--- src/rtl/cam_frame_monitor_if.sv ---
// Camera stream sideband tap plus the measurement results of cam_frame_monitor.
// master: stream/control source and result consumer; slave: the monitor itself.
interface cam_frame_monitor_if #(
  parameter int DIM_WIDTH = 16
);
  logic                 enable;
  logic                 vsync;
  logic                 de;
  logic [31:0]          frames_per_second;
  logic                 fps_update;
  logic [DIM_WIDTH-1:0] lines_per_frame;
  logic [DIM_WIDTH-1:0] pixels_per_line;
  logic                 frame_stall;
  logic [31:0]          debug_status;

  modport master (
    output enable, vsync, de,
    input  frames_per_second, fps_update, lines_per_frame,
           pixels_per_line, frame_stall, debug_status
  );

  modport slave (
    input  enable, vsync, de,
    output frames_per_second, fps_update, lines_per_frame,
           pixels_per_line, frame_stall, debug_status
  );
endinterface

--- src/rtl/cam_frame_monitor.sv ---
// Passive camera stream monitor: frame rate per window, lines per frame,
// pixels per line and a no-frame stall flag, all as registered outputs.
module cam_frame_monitor #(
  parameter int WINDOW_CYCLES     = 100000000,
  parameter bit VSYNC_ACTIVE_HIGH = 1'b1,
  parameter int DIM_WIDTH         = 16
) (
  input logic                clk,
  input logic                reset,
  cam_frame_monitor_if.slave mon
);

  localparam int                   WIN_W    = (WINDOW_CYCLES > 2) ? $clog2(WINDOW_CYCLES) : 1;
  localparam logic [WIN_W-1:0]     WIN_LAST = WIN_W'(WINDOW_CYCLES - 1);
  localparam logic [DIM_WIDTH-1:0] DIM_MAX  = '1;
  localparam logic [DIM_WIDTH-1:0] DIM_ONE  = DIM_WIDTH'(1);

  logic                 vsync_q;
  logic                 de_q;
  logic                 frame_start;
  logic                 line_start;
  logic                 line_end;
  logic                 win_last;
  logic [WIN_W-1:0]     win_cnt;
  logic [31:0]          frame_cnt;
  logic [31:0]          frame_total;
  logic [31:0]          fps_q;
  logic                 fps_update_q;
  logic                 stall_q;
  logic                 stall_next;
  logic [DIM_WIDTH-1:0] line_cnt;
  logic [DIM_WIDTH-1:0] pix_cnt;
  logic [DIM_WIDTH-1:0] lpf_q;
  logic [DIM_WIDTH-1:0] lpf_next;
  logic [DIM_WIDTH-1:0] ppl_q;
  logic [15:0]          lpf_next16;
  logic [31:0]          debug_q;

  assign frame_start = VSYNC_ACTIVE_HIGH ? (mon.vsync & ~vsync_q) : (~mon.vsync & vsync_q);
  assign line_start  = mon.de & ~de_q;
  assign line_end    = ~mon.de & de_q;
  assign win_last    = (win_cnt == WIN_LAST);

  // Frame count including a frame_start on this very cycle, saturating.
  assign frame_total = (frame_start && (frame_cnt != '1)) ? frame_cnt + 32'd1 : frame_cnt;

  // Next values of the result registers, shared with the debug word so all
  // fields of debug_status change on the same edge as their source outputs.
  assign lpf_next   = (mon.enable && frame_start) ? line_cnt : lpf_q;
  assign stall_next = (mon.enable && win_last) ? (frame_total == '0) : stall_q;

  generate
    if (DIM_WIDTH >= 16) begin : g_dbg_trunc
      assign lpf_next16 = lpf_next[15:0];
    end else begin : g_dbg_ext
      assign lpf_next16 = {{(16-DIM_WIDTH){1'b0}}, lpf_next};
    end
  endgenerate

  always_ff @(posedge clk or posedge reset) begin
    if (reset) begin
      vsync_q      <= 1'b0;
      de_q         <= 1'b0;
      win_cnt      <= '0;
      frame_cnt    <= '0;
      fps_q        <= '0;
      fps_update_q <= 1'b0;
      stall_q      <= 1'b0;
      line_cnt     <= '0;
      pix_cnt      <= '0;
      lpf_q        <= '0;
      ppl_q        <= '0;
      debug_q      <= '0;
    end else begin
      vsync_q      <= mon.vsync;
      de_q         <= mon.de;
      fps_update_q <= 1'b0;
      lpf_q        <= lpf_next;
      stall_q      <= stall_next;
      debug_q      <= {stall_next, mon.enable, 14'd0, lpf_next16};

      if (!mon.enable) begin
        win_cnt   <= '0;
        frame_cnt <= '0;
        line_cnt  <= '0;
        pix_cnt   <= '0;
      end else begin
        if (win_last) begin
          win_cnt      <= '0;
          frame_cnt    <= '0;
          fps_q        <= frame_total;
          fps_update_q <= 1'b1;
        end else begin
          win_cnt   <= win_cnt + 1'b1;
          frame_cnt <= frame_total;
        end

        // A line opening on the frame_start cycle belongs to the new frame.
        if (frame_start) begin
          line_cnt <= line_start ? DIM_ONE : '0;
        end else if (line_start && (line_cnt != DIM_MAX)) begin
          line_cnt <= line_cnt + 1'b1;
        end

        if (line_end) begin
          ppl_q   <= pix_cnt;
          pix_cnt <= '0;
        end else if (mon.de && (pix_cnt != DIM_MAX)) begin
          pix_cnt <= pix_cnt + 1'b1;
        end
      end
    end
  end

  assign mon.frames_per_second = fps_q;
  assign mon.fps_update        = fps_update_q;
  assign mon.lines_per_frame   = lpf_q;
  assign mon.pixels_per_line   = ppl_q;
  assign mon.frame_stall       = stall_q;
  assign mon.debug_status      = debug_q;

endmodule

--- src/flat_wrapper.sv ---
// flat-port wrapper written by rule: the top's interface ports become plain ports
module cam_frame_monitor_flat 
#(
  parameter int WINDOW_CYCLES     = 100000000,
  parameter bit VSYNC_ACTIVE_HIGH = 1'b1,
  parameter int DIM_WIDTH         = 16
)
  (clk, reset, mon_enable, mon_vsync, mon_de, mon_frames_per_second, mon_fps_update, mon_lines_per_frame, mon_pixels_per_line, mon_frame_stall, mon_debug_status);
  cam_frame_monitor_if #(.DIM_WIDTH(DIM_WIDTH)) mon_i ();
  input logic clk;
  input logic reset;
  input wire logic [$bits(mon_i.enable)-1:0] mon_enable;
  input wire logic [$bits(mon_i.vsync)-1:0] mon_vsync;
  input wire logic [$bits(mon_i.de)-1:0] mon_de;
  output wire logic [$bits(mon_i.frames_per_second)-1:0] mon_frames_per_second;
  output wire logic [$bits(mon_i.fps_update)-1:0] mon_fps_update;
  output wire logic [$bits(mon_i.lines_per_frame)-1:0] mon_lines_per_frame;
  output wire logic [$bits(mon_i.pixels_per_line)-1:0] mon_pixels_per_line;
  output wire logic [$bits(mon_i.frame_stall)-1:0] mon_frame_stall;
  output wire logic [$bits(mon_i.debug_status)-1:0] mon_debug_status;
  assign mon_i.enable = mon_enable;
  assign mon_i.vsync = mon_vsync;
  assign mon_i.de = mon_de;
  assign mon_frames_per_second = mon_i.frames_per_second;
  assign mon_fps_update = mon_i.fps_update;
  assign mon_lines_per_frame = mon_i.lines_per_frame;
  assign mon_pixels_per_line = mon_i.pixels_per_line;
  assign mon_frame_stall = mon_i.frame_stall;
  assign mon_debug_status = mon_i.debug_status;
  cam_frame_monitor #(.WINDOW_CYCLES(WINDOW_CYCLES), .VSYNC_ACTIVE_HIGH(VSYNC_ACTIVE_HIGH), .DIM_WIDTH(DIM_WIDTH)) u_core (.clk(clk), .reset(reset), .mon(mon_i));
endmodule
--- config.mk ---
export PLATFORM = asap7
export DESIGN_NAME = cam_frame_monitor_flat
export DESIGN_NICKNAME = d
export VERILOG_FILES = /design/src/rtl/cam_frame_monitor_if.sv /design/src/rtl/cam_frame_monitor.sv /design/src/flat_wrapper.sv
export SDC_FILE = /design/constraint.sdc
export NUM_CORES = 1
export LEC_CHECK = 0
export BUFFER_PORTS_ARGS = -buffer_cell BUFx2_ASAP7_75t_R
export CAP_MARGIN = 10
export CORE_ASPECT_RATIO = 1.4
export CORE_MARGIN = 2
export CORE_UTILIZATION = 38
export CORNER = TC
export DETAILED_ROUTE_END_ITERATION = 8
export GPL_TIMING_DRIVEN = 1
export PLACE_DENSITY = 0.62
export SKIP_LAST_GASP = 1
export SLEW_MARGIN = 20
export SYNTH_ARGS = -nofsm -noshare
export SYNTH_HDL_FRONTEND = slang
export SYNTH_SLANG_ARGS = --single-unit
--- constraint.sdc ---
# times in ps, capacitances in fF
create_clock -name clk -period 550 [get_ports clk]
set_input_delay 110 -clock clk [delete_from_list [all_inputs] [get_ports clk]]
set_output_delay 110 -clock clk [all_outputs]
set_load 5 [all_outputs]
==> results by group, run 1 <==
Clock network
  • Post-CTS sizing: 0
  • Hold_buf cts: 0
  • CTS H-tree depth: 4
  • Clock sinks: 160
  • CTS root buffer: BUFx4
  • Cts bufs inserted: 17
  • Clock Latency Late Sink: 87 ps
  • Setup bufs post-CTS: 0
  • CTS tree: built
  • Clock buffer depth: 2
  • CTS clk-pin slew, worst paths: 17 ps

Global routing
  • Largest net degree at the start of global routing: 86
  • GR Overflow Total: 0
  • First-pass GRT wire length: 3730 um
  • All-Layer GR Usage: 0.0596
  • Vias in the first global route: 7346

Flow run
  • Max cap viols: 0

STA
  • Fin Hold WS: 30.0 ps
  • Clock skew: 6.09 ps
  • Fmax: 2010 MHz
  • Endpoints failing setup: 0
  • Final slew viol count: 0
  • Setup TNS: 0 ps
  • Final period utilization: 0.906
  • RSZ-0062 raised after global routing: no
  • Worst slew pin tran: 207 ps
  • Relative slew slack: 0.353
  • Period minus WS final: 498 ps
  • Final Hold Fails: 0

Route
  • Initial DRC Count: 208
  • Routed length per placed instance: 1.87 um
  • Vias per cell: 6.32
  • Total Wirelength: 2290 um
  • Wire length on M3: 1100 um
  • Post-route ant nets: 0
  • Vias: 7755
  • Routed M2 length: 921 um
  • Detail Route M4 WL: 213 um
  • First-pass detailed-route iteration total: 4
  • Residual DRC count: 0

Floorplanning
  • Die width: 19.0 um
  • # IOs: 103
  • Effective utilization at floorplan: 0.387
  • Cell Rows: 77
  • Die height: 25.0 um
  • Core area: 311 um2
  • Die area: 477 um2

Worst setup path
  • Critical path arrival: 563 ps
  • Startpoint Class: flop
  • Reg2reg end: u_core.win_cnt[23]
  • FF-to-FF Start: u_core.win_cnt[0]
  • Worst EP required: 615 ps
  • CP Capture Type: flop
  • R2R Setup Slk: 52 ps
  • Crit Path Class: reg -> reg
  • Crit Path Max Fanout: 7
  • Reg2Reg Depth: 8

Finish
  • Share of layout cells above drive strength 1: 0.273
  • Diodes inserted: 0
  • Area delta synth->final: 17.6%
  • Fillers: 1628
  • Post-Layout Cell Count: 1227
  • Final nets: 1065
  • Multi-input logic area: 50.2 um2
  • Reg area: 60.7 um2
  • Post-route cell area: 141 um2

Synthesis
  • Sequential fraction of the synthesis area: 0.504
  • Ys Warns: 1
  • Synth Register Bits: 160
  • Cell variety after synth: 32
  • Most common cell in the synthesized netlist: DFFASRHQNx1
  • Mapped Cells: 828
  • Area share of the largest cell type after synthesis: 0.504
  • Mean post-synth cell area: 0.145 um2
  • Synth area leader: DFFASRHQNx1
  • FFs w/ async S/R, synth: 1.00
  • Synth top cells by count: DFFASRHQNx1, INVx1, BUFx2
  • Top FF cell, synth: DFFASRHQNx1
  • Netlist Area Pre-Place: 120 um2
  • Area contributors post-synth: DFFASRHQNx1, AO21x1, INVx1

Hold path
  • Worst hold start: mon_vsync
  • Hold Path Depth: 1
  • Hold crit path type: in -> reg
  • WHS Endpoint: u_core.vsync_q

Power
  • Worst vdd ir: 1.61 mV
  • PwrDens: 4850 nW/um2
  • Leak: 98.2 nW

Place
  • Hpwl dp: 1700 um
  • Placed Instances: 1195
  • PortBufs: 88
  • GP Congestion: 0.552
  • Placed Area: 136 um2

Run status
  • Outcome: complete, no violations
## layer usage
metal,GRT usage,part of all wire
M2,0.133,0.40
M3,0.119,0.48
M4,0.0241,0.093
M5,0.0160,0.023
M6,0,0
M7,0,0
## metrics by stage
stage / util / total power, W / setup slack [ps]
after floorplan: - / 0.000367 / 5.01
after global placement: 0.436 / 0.000390 / 60.7
after detailed placement: 0.436 / 0.000391 / 54.7
after CTS: 0.455 / 0.000694 / 51.2
after global routing: 0.455 / 0.000711 / 38.5
final: 0.455 / 0.000686 / 51.9
## critical path, cell delays in order (launching register included)
cell,delay [ps]
DFFASRHQNx1,77
OR4x1,64
OR5x1,69
OR4x1,56
OR5x1,65
OR4x1,62
OR3x1,41
NAND2x1,13
AND3x2,29
## power by group
group | switching (W) | internal, W | leakage [nW]
combinational | 0.0000854 | 0.0000417 | 65.6
sequential | 0.00000771 | 0.000249 | 25.4
clock | 0.000145 | 0.000158 | 7.18
## worst max path at each step
stage / start / end / slack, ps / cells past startpoint
finish: u_core.win_cnt[0] / u_core.win_cnt[23] / 52 / 8
floorplan: reset / u_core.de_q / 5 / 1
CTS: u_core.win_cnt[0] / u_core.win_cnt[23] / 51 / 8
detailed placement: u_core.win_cnt[0] / u_core.win_cnt[23] / 55 / 8
global placement: u_core.win_cnt[0] / u_core.win_cnt[23] / 61 / 8
global route: u_core.win_cnt[0] / u_core.win_cnt[23] / 39 / 8
## registers in the layout, indices dropped and copies added, names as in the netlist
name and flops:
u_core.mon.fps_update 1, u_core.frame_cnt 32, u_core.mon.pixels_per_line 16, u_core.win_cnt 27, u_core.mon.lines_per_frame 15, u_core.pix_cnt 16, u_core.vsync_q 1, u_core.mon.debug_status 3
u_core.line_cnt 16, u_core.de_q 1, u_core.mon.frames_per_second 32
## cell usage in the layout, fill, tap and decap left out, drive strengths merged
cell type	n
DFFASRHQN	160
TIEHI	160
BUF	122
INV	121
AO21	58
NAND2	55
AND3	52
NOR2	45
AND2	42
OA21	35
OR3	30
OR4	28
XOR2	28
OR2	25
XNOR2	25
AND4	20
OR5	15
TIELO	14
OAI21	12
AND5	5
AOI21	5
CKINVDC	4
NOR3	3
OA31	2
AO32	2
AOI211	1
AOI221	1
OA22	1
AO22	1
OA211	1
## cell type report
type	count	area share
inverter	114	0.0356
clock buffer	21	0.0277
timing repair buffer	101	0.0538
tie	174	0.0538
clock inverter	11	0.0139
tap	154	0.0317
multi-input combinational	492	0.355
sequential	160	0.429
## cells by family after synthesis
family	count (synthesis)	synth area share
and+or+nand+nor	320	0.246
buffers and inverters	174	0.0778
DFF	160	0.504
AOI/OAI and AO/OA	119	0.100
xor gates and xnor gates	53	0.0708
other	2	0.000727
No activity file was read; power rests on OpenSTA's default activity.
==> run 2: changes to the inputs <==
--- a/config.mk
+++ b/config.mk
@@ -6,11 +6,11 @@
 export NUM_CORES = 1
 export LEC_CHECK = 0
 export BUFFER_PORTS_ARGS = -buffer_cell BUFx2_ASAP7_75t_R
-export CAP_MARGIN = 10
 export CORE_ASPECT_RATIO = 1.4
 export CORE_MARGIN = 2
 export CORE_UTILIZATION = 38
 export CORNER = TC
+export CTS_BUF_LIST = BUFx16f_ASAP7_75t_R
 export DETAILED_ROUTE_END_ITERATION = 8
 export GPL_TIMING_DRIVEN = 1
 export PLACE_DENSITY = 0.62
==> results by group, run 2 (synthesized netlist as in run 1, its figures left out) <==
Run status
  • Outcome: complete, no violations

Worst setup path
  • Worst EP required: 589 ps (-26 ps)
  • FF-to-FF Start: u_core.win_cnt[0]
  • Slowest stage delay, CP: 75 ps (about the same)
  • Reg2Reg Depth: 8 (unchanged)
  • R2R Setup Slk: 51 ps (about the same)
  • Most used cell, CP: OR4x1
  • Startpoint Class: flop
  • CP Cell Sequence: OR4x1 -> OR5x1 -> OR4x1 -> OR5x1 -> OR4x1 -> OR3x1 -> NAND2x1 -> AND3x2
  • CP max-delay cell: DFFASRHQNx1
  • Crit Path Class: reg -> reg
  • Reg2reg end: u_core.win_cnt[23]
  • CP Capture Type: flop
  • Crit Path Max Fanout: 7 (unchanged)
  • Critical path arrival: 538 ps (-25 ps)

Clock network
  • Post-CTS sizing: 0 (unchanged)
  • Clock sinks: 160 (unchanged)
  • Cts bufs inserted: 17 (unchanged)
  • Hold_buf cts: 0 (unchanged)
  • CTS tree: built
  • Clock buffer depth: 2 (unchanged)
  • Setup bufs post-CTS: 0 (unchanged)
  • CTS root buffer: BUFx16f
  • CTS clk-pin slew, worst paths: 13 ps (-4 ps)
  • CTS H-tree depth: 4 (unchanged)
  • Clock Latency Late Sink: 65 ps (-22 ps)

Power
  • Total power: 0.000770 W (+12%)
  • Leak: 101 nW (+3.1%)
  • PwrDens: 5370 nW/um2 (+11%)
  • Worst vdd ir: 2.54 mV (+57%)

STA
  • Worst slew pin tran: 208 ps (+0.413 ps)
  • Worst setup margin: 51.2 ps (-0.696 ps)
  • Period minus WS final: 499 ps (+0.696 ps)
  • Final Hold Fails: 0 (unchanged)
  • Final period utilization: 0.907 (+0.00127)
  • Setup TNS: 0 ps (unchanged)
  • RSZ-0062 raised after global routing: no
  • Final slew viol count: 0 (unchanged)
  • Clock skew: 9.62 ps (+3.53 ps)
  • Relative slew slack: 0.351 (-0.00129)
  • Fmax: 2000 MHz (-0.14%)
  • Endpoints failing setup: 0 (unchanged)

Route
  • Initial DRC Count: 212 (+1.9%)
  • First-pass detailed-route iteration total: 4 (unchanged)
  • Vias: 7827 (+0.93%)
  • Vias per cell: 6.38 (+0.93%)
  • Wire length on M3: 1120 um (+1.7%)
  • Routed M2 length: 923 um (+0.22%)
  • Residual DRC count: 0 (unchanged)
  • Routed length per placed instance: 1.88 um (+0.74%)
  • Post-route ant nets: 0 (unchanged)
  • Detail Route M4 WL: 213 um (unchanged)
  • Total Wirelength: 2310 um (+0.74%)

Global routing
  • First-pass GRT wire length: 3750 um (+0.51%)
  • Vias in the first global route: 7379 (+0.45%)
  • All-Layer GR Usage: 0.0599 (+0.000372)
  • Largest net degree at the start of global routing: 86 (unchanged)
  • GR Overflow Total: 0 (unchanged)

Floorplanning
  • Die width: 19.0 um (unchanged)
  • Die height: 25.0 um (unchanged)
  • Effective utilization at floorplan: 0.387 (unchanged)
  • Core area: 311 um2 (unchanged)
  • Die area: 477 um2 (unchanged)
  • # IOs: 103 (unchanged)
  • Cell Rows: 77 (unchanged)

Place
  • Placed Area: 136 um2 (unchanged)
  • Placed Instances: 1195 (unchanged)
  • PortBufs: 88 (unchanged)
  • GP Congestion: 0.552 (unchanged)
  • Post-place setup slack: 54.7 ps (unchanged)
  • Hpwl dp: 1700 um (unchanged)

Finish
  • Diodes inserted: 0 (unchanged)
  • Share of layout cells above drive strength 1: 0.271 (-0.00186)
  • Final nets: 1065 (unchanged)
  • Commonest cells after routing, fill and taps aside: DFFASRHQNx1, TIEHIx1, INVx1
  • Post-route cell area: 143 um2 (+1.2%)
  • Area delta synth->final: 19.1%
  • Post-Layout Cell Count: 1227 (unchanged)

Flow run
  • Max cap viols: 0 (unchanged)

Hold path
  • WHS Endpoint: u_core.vsync_q
  • Worst hold start: mon_vsync
  • Hold Path Depth: 1 (unchanged)
  • Hold crit path type: in -> reg
[run 2: worst max path at each step]
stage	start	endpoint	slack [ps]	depth (start not counted)
after floorplan	reset	u_core.de_q	5	1
after global placement	u_core.win_cnt[0]	u_core.win_cnt[23]	61	8
after detailed placement	u_core.win_cnt[0]	u_core.win_cnt[23]	55	8
after CTS	u_core.win_cnt[0]	u_core.win_cnt[23]	51	8
after global routing	u_core.win_cnt[0]	u_core.win_cnt[23]	40	8
final	u_core.win_cnt[0]	u_core.win_cnt[23]	51	8
[run 2: critical path, delay by kind of cell (launching register included)]
| family | cells | cell delay, ps |
|---|---|---|
| and+or+nand+nor | 8 | 399 |
| DFF | 1 | 75 |
[run 2: cell type report]
class	instances	area, um2
clock inverter	15	2.17
multi-input combinational	492	50.2
tap	154	4.49
tie	174	7.61
timing repair buffer	101	7.61
fill	1609	168
sequential	160	60.7
inverter	114	5.03
clock buffer	17	5.45
[run 2: power breakdown]
part           internal, W  leakage (nW)  switching, W  total [W]
Clock             0.000224          10.2      0.000160   0.000385
Combinational    0.0000417          65.6     0.0000854   0.000127
Sequential        0.000250          25.4    0.00000771   0.000258
Total             0.000516           101      0.000254   0.000770
[run 2: through the flow]
step	utilization	hold WS [ps]
2_1_floorplan	-	56.1
3_3_place_gp	0.436	63.9
3_5_place_dp	0.436	65.1
4_1_cts	0.460	52.8
5_1_grt	0.460	54.1
6_report	0.460	57.2
[run 2: metal layers]
metal	global-route usage	share of wire	up-vias
M2	0.133	0.40	4434
M3	0.120	0.49	365
M7	0	0	-
M6	0	0	0
M1	-	-	2980
M4	0.0255	0.092	46
M5	0.0150	0.021	2
